## src/rtl/btn_press_repeat_pkg.sv

```systemverilog
// rtl/btn_press_repeat_pkg.sv - shared repeat-FSM encoding and counter width
// Purpose: common constants/types for the button front-end.
// Contents: CNT_W (debounce/repeat counter width), cnt_t, rpt_state_e.
package btn_press_repeat_pkg;

  localparam int CNT_W = 16;

  typedef logic [CNT_W-1:0] cnt_t;

  typedef enum logic [1:0] {
    ST_IDLE = 2'd0,
    ST_WAIT = 2'd1,
    ST_RPT  = 2'd2
  } rpt_state_e;

endpackage

```

## src/rtl/btn_press_repeat_chan.sv

```systemverilog
// rtl/btn_press_repeat_chan.sv - one button channel: sync, debounce, press/release/repeat
// Purpose: turns one raw asynchronous button level into clean single-cycle pulses.
// Ports:
//   clk, rst   : clock, synchronous active-high reset
//   tick_i     : shared 1 ms tick (one cycle wide)
//   btn_i      : raw button level, 1 = pressed
//   hold_o     : debounced level
//   press_o    : 1-cycle pulse on accepted 0->1
//   release_o  : 1-cycle pulse on accepted 1->0
//   repeat_o   : 1-cycle auto-repeat pulse while held
module btn_press_repeat_chan
  import btn_press_repeat_pkg::*;
#(
  parameter int DEBOUNCE_MS = 10,
  parameter int DELAY_MS    = 500,
  parameter int RATE_MS     = 100
) (
  input  logic clk,
  input  logic rst,
  input  logic tick_i,
  input  logic btn_i,
  output logic hold_o,
  output logic press_o,
  output logic release_o,
  output logic repeat_o
);

  localparam cnt_t DEB_LAST  = cnt_t'(DEBOUNCE_MS - 1);
  localparam cnt_t DLY_LAST  = cnt_t'(DELAY_MS - 1);
  localparam cnt_t RATE_LAST = cnt_t'(RATE_MS - 1);

  logic       s1_q, s2_q;
  logic       lvl_q, lvl_d;
  cnt_t       dcnt_q, dcnt_d;
  cnt_t       rcnt_q, rcnt_d;
  rpt_state_e state_q, state_d;
  logic       press_q, release_q, repeat_q;
  logic       rise, fall, rpt_d;

  // Debounce: the synchronized level must disagree with the accepted level
  // across DEBOUNCE_MS consecutive ticks; any agreement restarts the count.
  always_comb begin
    lvl_d  = lvl_q;
    dcnt_d = dcnt_q;
    if (s2_q == lvl_q) begin
      dcnt_d = '0;
    end else if (tick_i) begin
      if (dcnt_q == DEB_LAST) begin
        lvl_d  = s2_q;
        dcnt_d = '0;
      end else begin
        dcnt_d = dcnt_q + cnt_t'(1);
      end
    end
  end

  // Edges are taken on the next-state level so press/repeat/release all come
  // out of registers with the same one-cycle alignment.
  assign rise = lvl_d & ~lvl_q;
  assign fall = ~lvl_d & lvl_q;

  // Repeat FSM; a falling level wins over a coincident repeat tick.
  always_comb begin
    state_d = state_q;
    rcnt_d  = rcnt_q;
    rpt_d   = 1'b0;
    if (fall) begin
      state_d = ST_IDLE;
      rcnt_d  = '0;
    end else begin
      unique case (state_q)
        ST_IDLE: begin
          if (rise) begin
            state_d = ST_WAIT;
            rcnt_d  = '0;
          end
        end
        ST_WAIT: begin
          if (tick_i) begin
            if (rcnt_q == DLY_LAST) begin
              rpt_d   = 1'b1;
              state_d = ST_RPT;
              rcnt_d  = '0;
            end else begin
              rcnt_d = rcnt_q + cnt_t'(1);
            end
          end
        end
        ST_RPT: begin
          if (tick_i) begin
            if (rcnt_q == RATE_LAST) begin
              rpt_d  = 1'b1;
              rcnt_d = '0;
            end else begin
              rcnt_d = rcnt_q + cnt_t'(1);
            end
          end
        end
        default: begin
          state_d = ST_IDLE;
          rcnt_d  = '0;
        end
      endcase
    end
  end

  always_ff @(posedge clk) begin
    if (rst) begin
      s1_q      <= 1'b0;
      s2_q      <= 1'b0;
      lvl_q     <= 1'b0;
      dcnt_q    <= '0;
      rcnt_q    <= '0;
      state_q   <= ST_IDLE;
      press_q   <= 1'b0;
      release_q <= 1'b0;
      repeat_q  <= 1'b0;
    end else begin
      s1_q      <= btn_i;
      s2_q      <= s1_q;
      lvl_q     <= lvl_d;
      dcnt_q    <= dcnt_d;
      rcnt_q    <= rcnt_d;
      state_q   <= state_d;
      press_q   <= rise;
      release_q <= fall;
      repeat_q  <= rpt_d;
    end
  end

  assign hold_o    = lvl_q;
  assign press_o   = press_q;
  assign release_o = release_q;
  assign repeat_o  = repeat_q;

endmodule

```

## src/rtl/btn_press_repeat.sv

```systemverilog
// rtl/btn_press_repeat.sv - N-channel debounced button front-end with auto-repeat
// Purpose: shared 1 ms prescaler plus one btn_press_repeat_chan per button.
// Ports:
//   clk, rst   : clock, synchronous active-high reset
//   btn_i      : N raw button levels, 1 = pressed
//   hold_o     : N debounced levels
//   press_o    : N 1-cycle pulses on accepted press
//   release_o  : N 1-cycle pulses on accepted release
//   repeat_o   : N 1-cycle auto-repeat pulses
//   event_o    : press_o | repeat_o (typematic stream)
module btn_press_repeat
  import btn_press_repeat_pkg::*;
#(
  parameter int CLK_FREQ    = 100,
  parameter int TICK_CYCLES = CLK_FREQ * 1000,
  parameter int N           = 4,
  parameter int DEBOUNCE_MS = 10,
  parameter int DELAY_MS    = 500,
  parameter int RATE_MS     = 100
) (
  input  logic         clk,
  input  logic         rst,
  input  logic [N-1:0] btn_i,
  output logic [N-1:0] hold_o,
  output logic [N-1:0] press_o,
  output logic [N-1:0] release_o,
  output logic [N-1:0] repeat_o,
  output logic [N-1:0] event_o
);

  localparam int PW = (TICK_CYCLES > 1) ? $clog2(TICK_CYCLES) : 1;
  localparam logic [PW-1:0] PCNT_LAST = PW'(TICK_CYCLES - 1);

  if (TICK_CYCLES < 1) begin : g_bad_tick
    $error("btn_press_repeat: TICK_CYCLES must be >= 1");
  end
  if (DEBOUNCE_MS < 1 || DEBOUNCE_MS > 2**CNT_W) begin : g_bad_deb
    $error("btn_press_repeat: DEBOUNCE_MS out of counter range");
  end
  if (DELAY_MS < 1 || DELAY_MS > 2**CNT_W) begin : g_bad_dly
    $error("btn_press_repeat: DELAY_MS out of counter range");
  end
  if (RATE_MS < 1 || RATE_MS > 2**CNT_W) begin : g_bad_rate
    $error("btn_press_repeat: RATE_MS out of counter range");
  end

  logic [PW-1:0] pcnt_q, pcnt_d;
  logic          tick;

  // With TICK_CYCLES == 1 the counter sits at 0 and tick is permanently high.
  assign tick   = (pcnt_q == PCNT_LAST);
  assign pcnt_d = tick ? '0 : pcnt_q + PW'(1);

  always_ff @(posedge clk) begin
    if (rst) begin
      pcnt_q <= '0;
    end else begin
      pcnt_q <= pcnt_d;
    end
  end

  for (genvar g = 0; g < N; g++) begin : g_chan
    btn_press_repeat_chan #(
      .DEBOUNCE_MS(DEBOUNCE_MS),
      .DELAY_MS   (DELAY_MS),
      .RATE_MS    (RATE_MS)
    ) u_chan (
      .clk      (clk),
      .rst      (rst),
      .tick_i   (tick),
      .btn_i    (btn_i[g]),
      .hold_o   (hold_o[g]),
      .press_o  (press_o[g]),
      .release_o(release_o[g]),
      .repeat_o (repeat_o[g])
    );
  end

  assign event_o = press_o | repeat_o;

endmodule

```

## config.mk

```make
export PLATFORM = asap7
export DESIGN_NAME = btn_press_repeat
export DESIGN_NICKNAME = d
export VERILOG_FILES = /design/src/rtl/btn_press_repeat_pkg.sv /design/src/rtl/btn_press_repeat_chan.sv /design/src/rtl/btn_press_repeat.sv
export SDC_FILE = /design/constraint.sdc
export NUM_CORES = 1
export LEC_CHECK = 0
export BUFFER_PORTS_ARGS = -buffer_cell BUFx4_ASAP7_75t_R
export CAP_MARGIN = 15
export CELL_PAD_IN_SITES_DETAIL_PLACEMENT = 0
export CELL_PAD_IN_SITES_GLOBAL_PLACEMENT = 1
export CORE_UTILIZATION = 54
export CORNER = BC
export DETAILED_ROUTE_END_ITERATION = 8
export GPL_TIMING_DRIVEN = 0
export PLACE_DENSITY = 0.93
export SLEW_MARGIN = 20
export SYNTH_ARGS = -nofsm -noshare
export SYNTH_HDL_FRONTEND = slang
export SYNTH_HIERARCHICAL = 1
export SYNTH_MINIMUM_KEEP_SIZE = 0
export SYNTH_SLANG_ARGS = --single-unit
```

## constraint.sdc

```tcl
# times in ps, capacitances in fF
create_clock -name clk -period 1160 [get_ports clk]
set_clock_uncertainty 20 [all_clocks]
set_input_delay 116 -clock clk [delete_from_list [all_inputs] [get_ports clk]]
set_output_delay 116 -clock clk [all_outputs]
set_load 10 [all_outputs]
```

==> results of run 1 <==
-- critical path: cells and delay by family (launching register included) --
family	cells	cell delay, ps
DFF	1	51
and+or+nand+nor	7	259
buffers and inverters	3	65
xor gates and xnor gates	1	26
-- routing by layer --
layer  global-route usage (%)  part of all wire [%]  up-vias
M7                          0                     0        -
M6                          0                     0        0
M5                       1.46                   1.2        0
M4                       1.97                   5.5       29
M3                       17.2                    50      296
M2                       19.7                    43     4972
M1                          -                     -     3748
-- per-stage QoR --
step / cell area [sq um] / utilization, %
after floorplan: 133 / -
after global placement: 139 / 57.7
after detailed placement: 139 / 57.7
after CTS: 145 / 60.3
after global routing: 145 / 60.3
final: 145 / 60.3
-- state kept, by name (all words and copies together) (netlist names) --
name                     count
g_chan.u_chan/dcnt_q        64
g_chan.u_chan/rcnt_q        64
pcnt_q                      17
g_chan.u_chan/state_q        8
g_chan.u_chan/hold_o         4
g_chan.u_chan/press_o        4
g_chan.u_chan/release_o      4
g_chan.u_chan/repeat_o       4
g_chan.u_chan/s1_q           4
g_chan.u_chan/s2_q           4
-- worst paths after layout --
| kind | endpoint | depth (start not counted) | start |
|---|---|---|---|
| worst max-delay path | g_chan[2].u_chan/dcnt_q[15] | 11 | pcnt_q[0] |
| worst max register to register | g_chan[2].u_chan/dcnt_q[15] | 11 | pcnt_q[0] |
| worst min register to register | g_chan[2].u_chan/s2_q | 1 | g_chan[2].u_chan/s1_q |
| worst min-delay path | g_chan[2].u_chan/s2_q | 1 | g_chan[2].u_chan/s1_q |
-- where the power goes --
group	total, mW	switching (mW)	leakage [nW]	internal (mW)
logic	0.0112	0.00625	58.2	0.00489
clock network	0.207	0.101	4.97	0.106
registers	0.231	0.000858	29.2	0.230
total	0.450	0.108	92.3	0.342
-- kinds of logic (layout without fill, tap and decap cells) --
group	Yosys count	in the layout	share of synthesized area (%)
simple gates	512	512	36.0
xor+xnor	35	35	4.24
compound gates	173	173	15.5
buf+inv	138	195	5.32
flops	177	177	38.9
-- layout by cell type, fill, tap and decap left out, types with 9 or more instances in the layout --
cell type and count:
AND3x1 86, AO32x1 15, AND4x1 50, AO21x1 52, OA21x2 12, NOR2x1 47
AO31x2 9, AND2x4 10, BUFx2 15, BUFx4 26, OA211x2 9, OR3x1 70
OR2x2 36, OR5x1 17, AND5x1 18, INVx1 112, OAI21x1 28, DFFHQNx1 177
XOR2x2 26, AO221x1 15, BUFx10 16, AOI21x1 19, OR4x1 23, NAND2x1 66
AND2x2 80
-- cell type report --
type / instances / area (sq um)
well taps: 114 / 3.32
clock buffers: 20 / 4.04
clock inverters: 12 / 2.23
plain buffers: 22 / 1.91
flip-flops and latches: 177 / 51.6
inverters: 116 / 5.15
fillers: 1276 / 95.4
multi-input cells: 720 / 74.0
repair buffers: 25 / 2.55
==> results.md, run 1 <==
- H-tree Lvls: 4
- Largest net degree at the start of global routing: 23
- DR vias: 9045
- Worst VDD drop: 1.51 mV
- Drt total wl: about 2200 microns
- Most used cell, CP: OR5x1
- Setup slack, reg-to-reg: between 700 and 800 ps
- Worst-path clk slew: ~16 ps
- # rows: between 50 and 60
- Netlist cell types: 37
- Crit-path cells: OR5x1 > BUFx6f > NOR2x1 > AND5x1 > INVx2 > OR5x1 > OR5x1 > BUFx3 > OR4x1 > XOR2x2 > AND2x2
- Antenna cells: 0
- Max cap viols: 0
- Syn_area_per_cell: 0.128 sq um
- Crit path arrival time: 481 ps
- Initial Util: 55.2%
- M4 routed WL: ~120 microns
- Synth Warn #: 36
- Vias in the first global route: roughly 8300
- DR iter-0 viols: between 100 and 150
- TritonCTS clock tree: built
- Hold Crit Class: reg2reg
- RD Place Congestion: around 0.54
- Setup TNS Final: 0 ps
- Total gr overflow: 0
- Total power: roughly 450 uW
- Fin nets: roughly 1100
- Fin crit share: between 30% and 40%
- CP required: 1195 ps
- DRT M2 WL: ~930 microns
- Yosys top cell area share: around two fifths
- Post-CTS sizing: 0
- Status: finished, final reports clean
- CTS Sinks: 177
- First-pass GRT wire length: roughly 3600 microns
- Clock Latency Late Sink: around 65 ps
- Total CTS buffers: 17
- Vias/cell: 7.50
- Post-CTS setup buffers: 0
- Clk root buf: BUFx4
- Max incr delay on CP: 84 ps
- Area Overhead vs Synth: 9.15%
- Worst hold slack: between 10 and 15 ps
- Synthesis-stage register bit count: 177
- Final hold violation count: 0
- Core Area: 240 sq um
- Die height: around 18 microns
- Actual slew at the worst max-slew pin: between 150 and 200 ps
- I/O Pins: 26
- Total track usage: under 10%
- Slew HR: 49.3%
- CP Class: reg2reg
- Final setup vio count: 0
- WL M3: approximately 1100 microns
- DRC viols: 0
- Synth area leader: DFFHQNx1
- P_leak: 92.3 nW
- Hpwl dp: 1530 microns
- Slowest stage cell, crit path: AND5x1
- Final Worst Setup Slack: about 710 ps
- Layout Cells excl Fill: 1206
- F_max: 2240 MHz
- Dpl ws: around 700 ps
- Die width: between 15 and 20 microns
- Slew Limit Fails: 0
- Max Root-Sink Buffers: 2
- Syn Nets: around 1000
- Share of cells above drive strength 1: a little over a quarter
- Post-DR wirelength/cell: ~1.8 microns
- Post-route ant nets: 0
- Hold Buf Count CTS: 0
- Pwr dens: approximately 3100 nW/um^2
- Mapped Area: approximately 130 sq um
- TritonRoute pass-1 iters: 4
- Commonest cells in the netlist: 177 x DFFHQNx1, 112 x INVx1, 86 x AND3x1
- Die footprint: between 300 and 400 sq um
- Setup crit start kind: flop
- Top_reg_cell synth: DFFHQNx1
- Input/output buffers: 25
- Count leader, synth: DFFHQNx1
- Unrepaired setup endpoints after global routing: no
- Placed insts: 1174
- Synth top area cells: DFFHQNx1 39%, AND3x1 5.7%, AND2x2 5.3%, OR3x1 4.6%, NAND2x1 4.4%
- Synth Instances: approximately 1000
- Register area share after synthesis: around two fifths
- Fin crit period: around 450 ps
- Async SR Flop Fraction: 0%
- CP Max Fanout: 22
- CP endpoint kind: flop
(Power assumes the default switching activity.)
==> run 2: changes to the inputs <==
--- a/config.mk
+++ b/config.mk
@@ -9,11 +9,11 @@
 export CAP_MARGIN = 15
 export CELL_PAD_IN_SITES_DETAIL_PLACEMENT = 0
 export CELL_PAD_IN_SITES_GLOBAL_PLACEMENT = 1
-export CORE_UTILIZATION = 54
+export CORE_UTILIZATION = 45
 export CORNER = BC
 export DETAILED_ROUTE_END_ITERATION = 8
 export GPL_TIMING_DRIVEN = 0
-export PLACE_DENSITY = 0.93
+export PLACE_DENSITY = 0.84
 export SLEW_MARGIN = 20
 export SYNTH_ARGS = -nofsm -noshare
 export SYNTH_HDL_FRONTEND = slang
==> constraint.sdc (replaced) <==
# times in ps, capacitances in fF
create_clock -name clk -period 360 [get_ports clk]
set_clock_uncertainty 20 [all_clocks]
set_input_delay 36 -clock clk [delete_from_list [all_inputs] [get_ports clk]]
set_output_delay 36 -clock clk [all_outputs]
set_load 10 [all_outputs]
==> results.md, run 2 (synthesis gave the netlist of run 1 again) <==
- Status: finished, final reports clean
- DR vias: about 9200
- P_leak: 95.9 nW
- Total track usage: ~7.6%
- Largest net degree at the start of global routing: 17
- First-pass GRT wire length: between 3000 and 4000 microns
- Antenna cells: 0
- DRC viols: 0
- Commonest non-fill, non-tap cell in the layout: DFFHQNx1
- Final hold violation count: 0
- Die footprint: ~370 sq um
- Fin crit period: roughly 350 ps
- Core Area: between 200 and 300 sq um
- Total power: ~1.5 mW
- Hold Crit Class: in2reg
- DR iter-0 viols: 200
- Fin area: about 150 sq um
- Fin nets: between 1000 and 1500
- Layout Cells excl Fill: about 1200
- Crit-path cells: OR5x1 > BUFx6f > NOR2x2 > AND5x2 > BUFx6f > INVx3 > OR5x1 > OR5x1 > BUFx6f > OR4x1 > XOR2x2 > AND2x2
- Clk root buf: BUFx4
- Initial Util: around 46%
- F_max: 2820 MHz
- Pwr dens: approximately 9800 nW/um^2
- CP Class: reg2reg
- Crit path arrival time: 389 ps
- Post-route ant nets: 0
- RD Place Congestion: between 0.5 and 0.6
- Top layer in use: M5
- WL M3: about 1100 microns
- CTS Sinks: about 180
- Final Core Density: about 51%
- Placed insts: between 1000 and 1500
- Total gr overflow: 0
- Max Root-Sink Buffers: 2
- I/O Pins: 26
- # rows: 63
- Area Overhead vs Synth: 11.1%
- Actual slew at the worst max-slew pin: around 75 ps
- CP endpoint kind: flop
- Worst VDD drop: roughly 3.8 mV
- Input/output buffers: 25
- Die height: 19.2 microns
- Placement Cell Area: 139 sq um
- Post-DR wirelength/cell: 1.79 microns
- Flop pwr share: between 50% and 60%
- Clk pwr share: 45.7%
- H-tree Lvls: 4
- Switching share of total power: 21.3%
- Vias/cell: roughly 7.3
- Vias in the first global route: about 8400
- Most frequent cells in the layout: 176 x DFFHQNx1, 112 x INVx1, 86 x AND3x1
- M4 routed WL: about 110 microns
- Net switching power figure: just over 300 uW
- Slew HR: between 70% and 80%
- Internal power: 1.14 mW
- TritonCTS clock tree: built
- Setup TNS Final: 0 ps
- DRT M2 WL: 968 microns
- Drt total wl: around 2200 microns
- CP required: 395 ps
- Share of cells above drive strength 1: between 20% and 30%
- Fin crit share: a little over nine tenths
- Max incr delay on CP: around 43 ps
- Die width: ~19 microns
- CP Max Fanout: 10
- Comb pwr share: slightly below 3%
- Max cap viols: 0
- Worst-path clk slew: 15 ps
- Total CTS buffers: 17
- Slowest stage cell, crit path: DFFHQNx2
- Largest registers in the final layout: g_chan.u_chan/dcnt_q x64, g_chan.u_chan/rcnt_q x64, pcnt_q x17
- Unrepaired setup endpoints after global routing: yes
- Final setup vio count: 0
- TritonRoute pass-1 iters: 4
- Setup crit start kind: flop
- Clock Latency Late Sink: around 64 ps
- Slew Limit Fails: 0
- Hpwl dp: between 1500 and 2000 microns
-- run 2: changes by cell type in the layout (fill, tap and decap cells not counted), sizes merged --
cell     previous run  this run
AND5               19        20
BUF                67       102
CKINVDC             4         0
INV               124       122
-- run 2: stage by stage --
stage | setup WS, ps | hold WS [ps]
global placement | -38.5 | 13.0
finish | 5.71 | 4.33
floorplan | -11.3 | 11.2
global route | -1.06 | 1.76
CTS | 2.02 | 0.984
detailed placement | -39.9 | 13.3
-- run 2: cell type report --
| class | count | area [sq um] |
|---|---|---|
| multi-input combinational | 721 | 74.4 |
| tap | 126 | 3.67 |
| fill | 1459 | 144 |
| sequential | 177 | 51.6 |
| inverter | 116 | 5.16 |
| buffer | 22 | 2.03 |
| clock buffer | 24 | 4.77 |
| timing repair buffer | 56 | 5.23 |
| clock inverter | 6 | 0.525 |
-- run 2: repair_timing --
| item | in CTS | in global routing |
|---|---|---|
| cloned | 1 | 0 |
| hold buffers | 14 | 0 |
| hold endpoints to repair | 20 | 0 |
| pin swaps | 4 | 8 |
| setup buffers | 14 | 3 |
| gates resized for setup | 1 | 2 |
| setup endpoints to repair | 19 | 9 |
-- run 2: power by group through the flow --
stage	Combinational, mW	Clock, mW	Sequential (mW)
final	0.0420	0.663	0.745
after CTS	0.0419	0.671	0.746
after global placement	0.0361	0	0.771
after global routing	0.0442	0.693	0.745
after detailed placement	0.0363	0	0.771
after floorplan	0.0289	0	0.771
-- run 2: path summary, 6_finish.rpt --
check	from	end	slack [ps]	cells past startpoint
worst max-delay path	pcnt_q[0]	g_chan[1].u_chan/dcnt_q[15]	6	12
worst min-delay path	rst	pcnt_q[4]	4	4
worst max register to register	pcnt_q[0]	g_chan[1].u_chan/dcnt_q[15]	6	12
worst min register to register	g_chan[2].u_chan/s1_q	g_chan[2].u_chan/s2_q	12	1
-- run 2: per-layer routing --
metal  vias to the layer above  GRT usage [%]
M6                           0              0
M7                           -              0
M2                        5004           18.0
M1                        3813              -
M5                           0           1.68
M3                         294           15.3
M4                          43           1.82
-- run 2: worst max-delay path: cells and delay by family, from the launching register on --
kind	cells	cell delay, ps
DFF	1	43
and+or+nand+nor	7	192
xor gates and xnor gates	1	26
buffers and inverters	4	59
==> run 3: changes to the inputs <==
--- a/config.mk
+++ b/config.mk
@@ -5,6 +5,7 @@
 export SDC_FILE = /design/constraint.sdc
 export NUM_CORES = 1
 export LEC_CHECK = 0
+export ABC_AREA = 1
 export BUFFER_PORTS_ARGS = -buffer_cell BUFx4_ASAP7_75t_R
 export CAP_MARGIN = 15
 export CELL_PAD_IN_SITES_DETAIL_PLACEMENT = 0
==> results.md, run 3 <==
- Status: finished, final reports clean
- TritonCTS clock tree: built
- Synth top area cells: DFFHQNx1 30%, NAND2x1 13%, NOR2x1 12%, AOI21x1 8.3%, INVx1 5.5%
- P_leak: around 120 nW
- Async SR Flop Fraction: 0%
- Final Core Density: between 40% and 50%
- Unrepaired setup endpoints after global routing: no
- Slew HR: roughly 77%
- Max incr delay on CP: around 48 ps
- Worst hold slack: 5.20 ps
- DR iter-0 viols: 135
- Antenna cells: 0
- Vias/cell: 6.48
- Area Overhead vs Synth: 8.17%
- Syn_area_per_cell: 0.118 sq um
- Family with the most delay on the worst path: simple AND/OR/NAND/NOR gates
- Register area share after synthesis: 29.8%
- Placement Cell Area: 180 sq um
- Die width: 21.6 microns
- Reg area: between 50 and 60 sq um
- DRC viols: 0
- Filler cells: between 2000 and 2500
- M4 routed WL: approximately 130 microns
- RD Place Congestion: ~0.56
- TritonRoute pass-1 iters: 3
- Core Area: between 300 and 400 sq um
- Commonest cells in the netlist: 259 x NAND2x1, 236 x NOR2x1, 218 x INVx1
- Multi-input logic area: about 110 sq um
- Fin crit share: 94.4%
- Final hold violation count: 0
- Max Root-Sink Buffers: 2
- Netlist cell types: 35
- Synthesis-stage register bit count: about 180
- I/O Pins: 26
- Post-DR wirelength/cell: 1.63 microns
- Worst-path clk slew: around 14 ps
- CP required: 393 ps
- Yosys top cell area share: a little under 30%
- Share of cells above drive strength 1: between 10% and 20%
- DR vias: between 10000 and 15000
- Total gr overflow: 0
- Worst Path Buf+Inv: 5
- Vias in the first global route: ~10000
- CP Class: reg2reg
- Count leader, synth: NAND2x1
- First-pass GRT wire length: about 4700 microns
- Hold Crit Start: rst
- F_max: just under 3000 MHz
- WL M3: 1390 microns
- Max cap viols: 0
- Final Worst Setup Slack: between 20 and 25 ps
- Total power: approximately 1.5 mW
- CP Max Fanout: 10
- Setup crit start kind: flop
- Worst VDD drop: around 3.4 mV
- Largest registers in the final layout: g_chan.u_chan/dcnt_q x64, g_chan.u_chan/rcnt_q x64, pcnt_q x17
- Hpwl dp: between 2000 and 2500 microns
- Dpl ws: around 6.6 ps
- # rows: around 70
- Hold worst-path end: g_chan[0].u_chan/release_o
- Fin crit period: roughly 340 ps
- Synth area leader: DFFHQNx1
- Fin nets: about 1500
- Post-route ant nets: 0
- CP endpoint kind: flop
- Syn Nets: 1468
- Initial Util: about 46%
- Worst Hold Path Cells: 4
- Slew Limit Fails: 0
- Input/output buffers: 25
- Total CTS buffers: 17
- Die height: about 22 microns
- Hold Crit Class: in2reg
- Slowest stage cell, crit path: DFFHQNx1
- Most used cell, CP: NOR2x2
- Reg2reg start: pcnt_q[0]
- Synth Instances: between 1000 and 1500
- R2R Path End: g_chan[2].u_chan/rcnt_q[0]
- Fin area: approximately 190 sq um
- Synth Warn #: 36
- Crit path arrival time: 373 ps
- H-tree Lvls: 4
- Top_reg_cell synth: DFFHQNx1
- Clock Latency Late Sink: approximately 65 ps
- Pwr dens: ~8200 nW/um^2
- Crit-path cells: NOR2x2 > NAND2x2 > INVx4 > NAND3x2 > NOR2x2 > BUFx6f > INVx8 > NOR2x2 > AND4x2 > NAND2x1 > OA21x2 > INVx4 > BUFx6f > AOI21x1
- Clk root buf: BUFx4
- Layout Cells excl Fill: 1679
- R2R depth: 14
- CTS Sinks: 177
- Placed insts: between 1500 and 2000
- Top layer in use: M5
- Commonest non-fill, non-tap cell in the layout: NAND2x1
- Actual slew at the worst max-slew pin: roughly 75 ps
- Largest net degree at the start of global routing: 17
- Mapped Area: approximately 170 sq um
- Final setup vio count: 0
- Total track usage: under 10%
- DRT M2 WL: 1170 microns
- Most frequent cells in the layout: 259 x NAND2x1, 235 x NOR2x1, 218 x INVx1
- Setup slack, reg-to-reg: 20 ps
- Die footprint: about 470 sq um
- Setup TNS Final: 0 ps
- Drt total wl: roughly 2700 microns
==> run 3: kinds of logic after synthesis <==
family,share of synthesized area (%)
AO/OA/AOI/OAI,15.6
XOR/XNOR,4.82
buffers and inverters,8.05
flip-flops,29.8
AND/OR/NAND/NOR,41.7
==> run 3: worst reg2reg max path: stages, from the launching register on <==
cell,delay [ps]
DFFHQNx1,48
NOR2x2,18
NAND2x2,22
INVx4,9
NAND3x2,14
NOR2x2,23
BUFx6f,28
INVx8,14
NOR2x2,15
AND4x2,20
NAND2x1,18
OA21x2,28
INVx4,14
BUFx6f,22
AOI21x1,17
==> run 3: how the worst max path moves through the flow <==
stage | from | to | cells past startpoint
final | pcnt_q[0] | g_chan[2].u_chan/rcnt_q[0] | 14
after detailed placement | pcnt_q[0] | g_chan[2].u_chan/rcnt_q[0] | 14
after CTS | pcnt_q[0] | g_chan[2].u_chan/rcnt_q[7] | 14
after floorplan | pcnt_q[0] | g_chan[0].u_chan/rcnt_q[0] | 14
after global routing | pcnt_q[0] | g_chan[2].u_chan/rcnt_q[7] | 14
after global placement | pcnt_q[0] | g_chan[2].u_chan/rcnt_q[0] | 14
==> run 3: what timing repair did <==
action,4_1_cts,5_1_grt
gates resized for setup,0,1
hold buffers,16,0
endpoints found under the hold margin,16,0
setup buffers,0,0
setup endpoints to repair,0,28
==> run 3: power by group <==
group	switching [mW]	internal (mW)
logic	0.0276	0.0173
clock network	0.301	0.449
registers	0.00231	0.744
==> run 3: layout make-up <==
cell class | instances | share of cell area (%)
buffer | 23 | 1.60
clock buffer | 24 | 2.93
clock inverter | 8 | 0.358
inverter | 235 | 5.84
multi-input combinational | 1027 | 57.5
sequential | 177 | 27.6
tap | 144 | 2.24
timing repair buffer | 41 | 1.98
==> run 3: per-layer routing <==
layer  track usage, %  vias up
M7                  0        -
M3               15.8      275
M6                  0        0
M5               1.83        0
M1                  -     4688
M2               17.3     5875
M4               1.49       43
